==> src/rtl/fifo_rd_ctrl.sv <==
// rtl/fifo_rd_ctrl.sv - async FIFO read-side controller with output register stage
// Synchronizes the write pointer, tracks empty/occupancy, and pops into a one-deep output register.
module fifo_rd_ctrl #(
  parameter int ADDR_SIZE = 4,
  parameter int DATA_SIZE = 8
) (
  input  logic                 r_clk,
  input  logic                 r_rst_n,
  input  logic [ADDR_SIZE:0]   w_ptr_gray,
  input  logic [DATA_SIZE-1:0] mem_rdata,
  output logic [ADDR_SIZE-1:0] r_addr,
  output logic [ADDR_SIZE:0]   r_ptr_gray,
  output logic                 r_empty,
  output logic [ADDR_SIZE:0]   r_count,
  output logic [DATA_SIZE-1:0] out_data,
  output logic                 out_valid,
  input  logic                 out_ready
);

  typedef enum logic {
    ST_EMPTY = 1'b0,
    ST_HELD  = 1'b1
  } out_state_t;

  out_state_t state_q, state_d;

  logic [ADDR_SIZE:0] wq1, wq2;
  logic [ADDR_SIZE:0] rbin;
  logic [ADDR_SIZE:0] rbin_next;
  logic [ADDR_SIZE:0] rgray_next;
  logic [ADDR_SIZE:0] wbin_sync;
  logic               pop;

  function automatic logic [ADDR_SIZE:0] bin2gray(input logic [ADDR_SIZE:0] b);
    return (b >> 1) ^ b;
  endfunction

  function automatic logic [ADDR_SIZE:0] gray2bin(input logic [ADDR_SIZE:0] g);
    logic [ADDR_SIZE:0] b;
    b[ADDR_SIZE] = g[ADDR_SIZE];
    for (int i = ADDR_SIZE - 1; i >= 0; i--) begin
      b[i] = b[i+1] ^ g[i];
    end
    return b;
  endfunction

  // The write pointer is only ever consumed through this two-flop stage.
  always_ff @(posedge r_clk or negedge r_rst_n) begin
    if (!r_rst_n) begin
      wq1 <= '0;
      wq2 <= '0;
    end else begin
      wq1 <= w_ptr_gray;
      wq2 <= wq1;
    end
  end

  assign out_valid  = (state_q == ST_HELD);
  assign pop        = !r_empty && (!out_valid || out_ready);
  assign rbin_next  = rbin + {{ADDR_SIZE{1'b0}}, pop};
  assign rgray_next = bin2gray(rbin_next);
  assign wbin_sync  = gray2bin(wq2);
  assign r_addr     = rbin[ADDR_SIZE-1:0];

  // Flags are computed from the post-pop pointer so they agree with this edge's pop.
  always_ff @(posedge r_clk or negedge r_rst_n) begin
    if (!r_rst_n) begin
      rbin       <= '0;
      r_ptr_gray <= '0;
      r_empty    <= 1'b1;
      r_count    <= '0;
    end else begin
      rbin       <= rbin_next;
      r_ptr_gray <= rgray_next;
      r_empty    <= (rgray_next == wq2);
      r_count    <= wbin_sync - rbin_next;
    end
  end

  always_ff @(posedge r_clk or negedge r_rst_n) begin
    if (!r_rst_n) begin
      out_data <= '0;
    end else if (pop) begin
      out_data <= mem_rdata;
    end
  end

  always_ff @(posedge r_clk or negedge r_rst_n) begin
    if (!r_rst_n) begin
      state_q <= ST_EMPTY;
    end else begin
      state_q <= state_d;
    end
  end

  always_comb begin
    state_d = state_q;
    case (state_q)
      ST_EMPTY: if (pop) state_d = ST_HELD;
      ST_HELD:  if (out_ready && !pop) state_d = ST_EMPTY;
      default:  state_d = ST_EMPTY;
    endcase
  end

endmodule
==> config.mk <==
export PLATFORM = ihp-sg13g2
export DESIGN_NAME = fifo_rd_ctrl
export DESIGN_NICKNAME = d
export VERILOG_FILES = /design/src/rtl/fifo_rd_ctrl.sv
export SDC_FILE = /design/constraint.sdc
export NUM_CORES = 1
export LEC_CHECK = 0
export ABC_CLOCK_PERIOD_IN_PS = 4090
export BUFFER_PORTS_ARGS = -buffer_cell sg13g2_buf_2
export CORE_MARGIN = 20
export CORE_UTILIZATION = 57
export CTS_BUF_LIST = sg13g2_buf_8
export DETAILED_ROUTE_END_ITERATION = 6
export GPL_TIMING_DRIVEN = 0
export PLACE_DENSITY = 0.85
export SLEW_MARGIN = 30
export SYNTH_ARGS = -nofsm -noshare
export SYNTH_HDL_FRONTEND = slang
export SYNTH_SLANG_ARGS = --single-unit
==> constraint.sdc <==
create_clock -name r_clk -period 4.09 [get_ports r_clk]
set_clock_uncertainty 0.05 [all_clocks]
set_input_delay 0.6135 -clock r_clk [delete_from_list [all_inputs] [get_ports r_clk]]
set_output_delay 0.6135 -clock r_clk [all_outputs]
set_load 0.1 [all_outputs]
# Word level (Yosys, flattened, before mapping)
# Cells that the tools add are included.
[totals]
latchBits = 0
memories = 0
ff_bits = 35
mem_bits_rw = 0
elab_cells = 26
input_bits = 16
rom_bits = 0
[classes]
shifts = 0
reduce_logical = 6
n_lt_le_gt_ge = 0
n_mul = 0
n_eq_ne = 1
n_div = 0
n_mux = 3
bitwise = 6
add_sub_neg = 2
[op_table]
columns = ["op", "n"]
rows = [
  ["5-bit by 1-bit adder with 5-bit output", 1],
  ["5-bit == test", 1],
  ["5-bit subtractor", 1],
  ["4-bit by 5-bit XOR with 5-bit output", 1],
  ["1-bit XOR", 4],
  ["1-bit zero test", 3],
  ["1-bit logical AND", 2],
  ["1-bit 2-to-1 mux", 2],
  ["1-bit case mux with 2 select lines", 1],
  ["1-bit logical OR", 1],
  ["1-bit NOT", 1],
]

# Logic depth before layout (Yosys ltp)
[depth]
ltp_word = 7
mapped_depth = 8

# Worst setup path before layout
# Ideal clock, no wire load.
[synth_timing]
path_kind = "input port to flip-flop"
startpoint = "in out_ready"
endpoint = "reg r_count[4]"
cell_stages = 7
n_path_buf = 0
setup_ns = 0.136
t_arrival_ns = 1.796
t_required_ns = 3.904
setup_slack_ns = 2.108
path_cell_list = "nand2b_2 nand4_1 xor2_1 nor4_1 a221oi_1 nand4_1 nor4_2"
[synth_via]
elab_chain_len = 4
[synth_rtl]
columns = ["item", "line_no", "text"]
rows = [
  ["start: declaration", "17", "input logic out_ready"],
  ["1-bit logical OR", "59", "assign pop = !r_empty && (!out_valid || out_ready);"],
  ["1-bit logical AND", "59", ""],
  ["5-bit by 1-bit adder with 5-bit output", "60", "assign rbin_next = rbin + {{ADDR_SIZE{1'b0}}, pop};"],
  ["5-bit subtractor", "76", "r_count <= wbin_sync - rbin_next;"],
  ["end signal: assignment", "76", ""],
  ["end: declaration", "14", "output logic [ADDR_SIZE:0] r_count,"],
]
# No other way between the ends.
# A chain may end at the register's enable or synchronous reset.

# Worst setup path in the final report
# Same ends and word-level chain as after synthesis.

==> summary.txt <==
Syn_area_per_cell: 19.32 um^2
Setup repair bufs after CTS: 0
IO Pins: 40
Startpoint Class: primary input
Hold Fails Final Rpt: 0
Clock sink count: 34
Synth unique cells: 32
Diode count: 0
#FFs+latches synth: 34
Outcome: finished clean
Area Growth Syn to Fin: 22.71%
Layout cell share with drive strength beyond 1: 25.78%
Input/output buffers: 39
Post-synthesis xor/xnor area fraction: 10.46%
Synthesized area: 0.003052 mm^2
PwrDens: 430.5 mW/mm^2
Comb pwr share: 45.0%
Final GP Congestion: 0.5486
Largest cells by area after synthesis: dfrbpq_1 55%, xnor2_1 7.1%, mux2_1 4.8%
Row cnt: 18
Worst-path clk slew: 30 ps
Syn_nets: 174
Min-Delay Startpoint: wq1[2]
Least-Margin Pin Slew: 346.7 ps
Commonest non-fill, non-tap cell in the layout: buf_2
H-tree levels: 3
Critical Path End Type: register
TNS Setup: 0 ps
Crit Path Category: primary input to register
Number of cells on the critical path: 9
YS warnings: 1
Tapcells: 0
CP max stage cell: nand4_1
Crit-path leading delay family: simple AND/OR/NAND/NOR gates
Sw power: 664.5 uW
Worst Path Buf+Inv: 2
Core Util, Final: 75.44%
Die X: 113.2 um
Pin count of the biggest net entering global routing: 9
Hold worst-path end: wq2[2]
Vias in the first global route: 1326
R2R Setup Slk: 2180 ps
Fillers: 211
FMAX: 487.9 MHz
Share of the synthesized area in the top cell type: 54.58%
GRT Residual Overflow: 0
Final setup fails: 0
Int Power: 947.6 uW
Worst skew pair latency: 160 ps
Placed cell areas: 0.003500 mm^2
Core Box Area: 0.004964 mm^2
Max-slew headroom: 86.17%
Max-fanout violation count: 0
Num CTS Buffers: 9
Reg area: 0.001666 mm^2
Largest family of logic cells by synthesized area: simple AND/OR/NAND/NOR gates
Crit-path cells: buf_2 -> nand2b_2 -> nand4_1 -> xor2_1 -> buf_1 -> nor4_1 -> a221oi_1 -> nand4_1 -> nor4_2
Critical Path Fanout Max: 8
Worst hold stages: 0
Switching power share of the total: 41.22%
Multiplexer share of the synthesized area: 4.756%
Final #Nets: 237
Avg WL per Cell: 23.72 um
FF-to-FF End: r_count[4]
Fin. max-slew vios: 0
Pre-CTS setup slack: 1882 ps
Clk pwr share: 16.0%
Routed vias: 1377
Final min period: 2050 ps
Fin area: 0.003745 mm^2
Die area: 0.01281 mm^2
Finished Layout Cells: 225
Unrepaired setup endpoints after global routing: false
Worst Path Required: 4070 ps
Maximum buffer depth of the clock tree: 2
Global Route Usage Sum: 6.186%
Footprint of the multi-input gates: 0.001270 mm^2
Worst IR Drop VDD: 6.255 mV
First-pass GRT wire length: 8560 um
Vias per std cell: 6.120
Hold Path Class: register to register
Pleak: 104.0 nW
Die height: 113.2 um
DR pass1 iterations: 4
Root Buffer: buf_8
Seq/Total Area, Yosys: 54.58%
Antenna viol nets, final: 0
Sequential share of power: 39.1%
Initial DRC Count: 131
CTS tree: done
Final setup margin: 2040 ps
Simple-Gate Fraction of Synth Area: 17.24%
Inst Count DP: 210
Worst R2R Start: rbin[0]
Post-CTS Resized: 0
Final period util: 50.11%
Dpl hpwl: 4241 um
Reg2Reg Depth: 9
Crit-path max cell delay: 260 ps
Top cell by count, worst path: nand4_1
Initial Utilization: 61.48%
Initial antenna violation count: 0
DRC: 0
CP arrival: 2030 ps
Max-Cap Viols: 0
Leading area contributor after synthesis: dfrbpq_1
Cells after Synth: 158
Complex-gate fraction of the synthesized area: 9.152%
Hold buffers post-CTS: 0
Most frequent cells in the layout: 40 x buf_2, 34 x dfrbpq_1, 15 x xnor2_1
Routed WL: 5336 um
## synth_stat cells
cell type and count:
nor4_2 1, or3_2 1, xnor2_1 15, buf_1 1, a21o_1 1, nand4_1 6, a22oi_1 3, a221oi_1 8
nor4_1 3, nand3b_1 2, nand2b_1 2, or2_1 1, inv_4 1, or2_2 2, a21oi_1 5, o21ai_1 8
nor2_1 7, xor2_1 7, and4_1 1, buf_2 1, inv_1 8, and2_1 4, nor3_1 5, dfrbpq_1 34
nor2b_1 3, nand2_1 9, nand3_1 7, mux2_1 8, inv_2 1, nand2b_2 1, buf_8 1, buf_4 1
## per-layer routing
metal	vias up	routed length, um	share of wire (%)	global-route usage [%]
Metal4	0	246	4.6	0.1528
Metal5	-	0	0	0
Metal2	602	2847	53	16.89
Metal3	55	2242	42	8.786
Metal1	720	-	-	-
## how the worst max path moves through the flow
stage               startpoint    endpoint  slack, ps
floorplan            out_ready  r_count[4]       2110
global placement     out_ready  r_count[4]       1920
detailed placement   out_ready  r_count[4]       1880
CTS                  out_ready  r_count[4]       2060
global route         out_ready  r_count[4]       1880
finish               out_ready  r_count[4]       2040
## area by class of cell
| type | count | share of cell area [%] |
|---|---|---|
| sequential | 34 | 44.48 |
| inverter | 10 | 1.647 |
| timing repair buffer | 52 | 11.97 |
| buffer | 4 | 1.453 |
| multi-input combinational | 110 | 33.91 |
| clock inverter | 6 | 0.8721 |
| clock buffer | 9 | 5.669 |
## power groups by stage
stage / combinational (mW) / sequential [mW] / clock, mW
after floorplan: 0.261 / 0.944 / 0
after global placement: 0.693 / 0.634 / 0
after detailed placement: 0.725 / 0.633 / 0
after CTS: 0.726 / 0.631 / 0.263
after global routing: 0.768 / 0.637 / 0.275
final: 0.725 / 0.630 / 0.257
## per-stage QoR
| step | hold slack, ps | total power [mW] |
|---|---|---|
| after floorplan | 133.6 | 1.205 |
| after global placement | 133.7 | 1.327 |
| after detailed placement | 136.2 | 1.358 |
| after CTS | 144.5 | 1.620 |
| after global routing | 145.6 | 1.681 |
| final | 143.4 | 1.612 |
## flip-flops by register name, summed over array words and instances (netlist names)
name,count
out_data,8
out_valid,1
r_count,5
r_empty,1
r_ptr_gray,5
rbin,4
wq1,5
wq2,5
## logic make-up (layout without fill, tap and decap cells)
family          Yosys count  count (layout)
flops                    34              34
compound gates           25              25
xor+xnor                 22              22
simple gates             55              55
buf+inv                  14              81
mux                       8               8
Power figures use the tool's default switching activity.
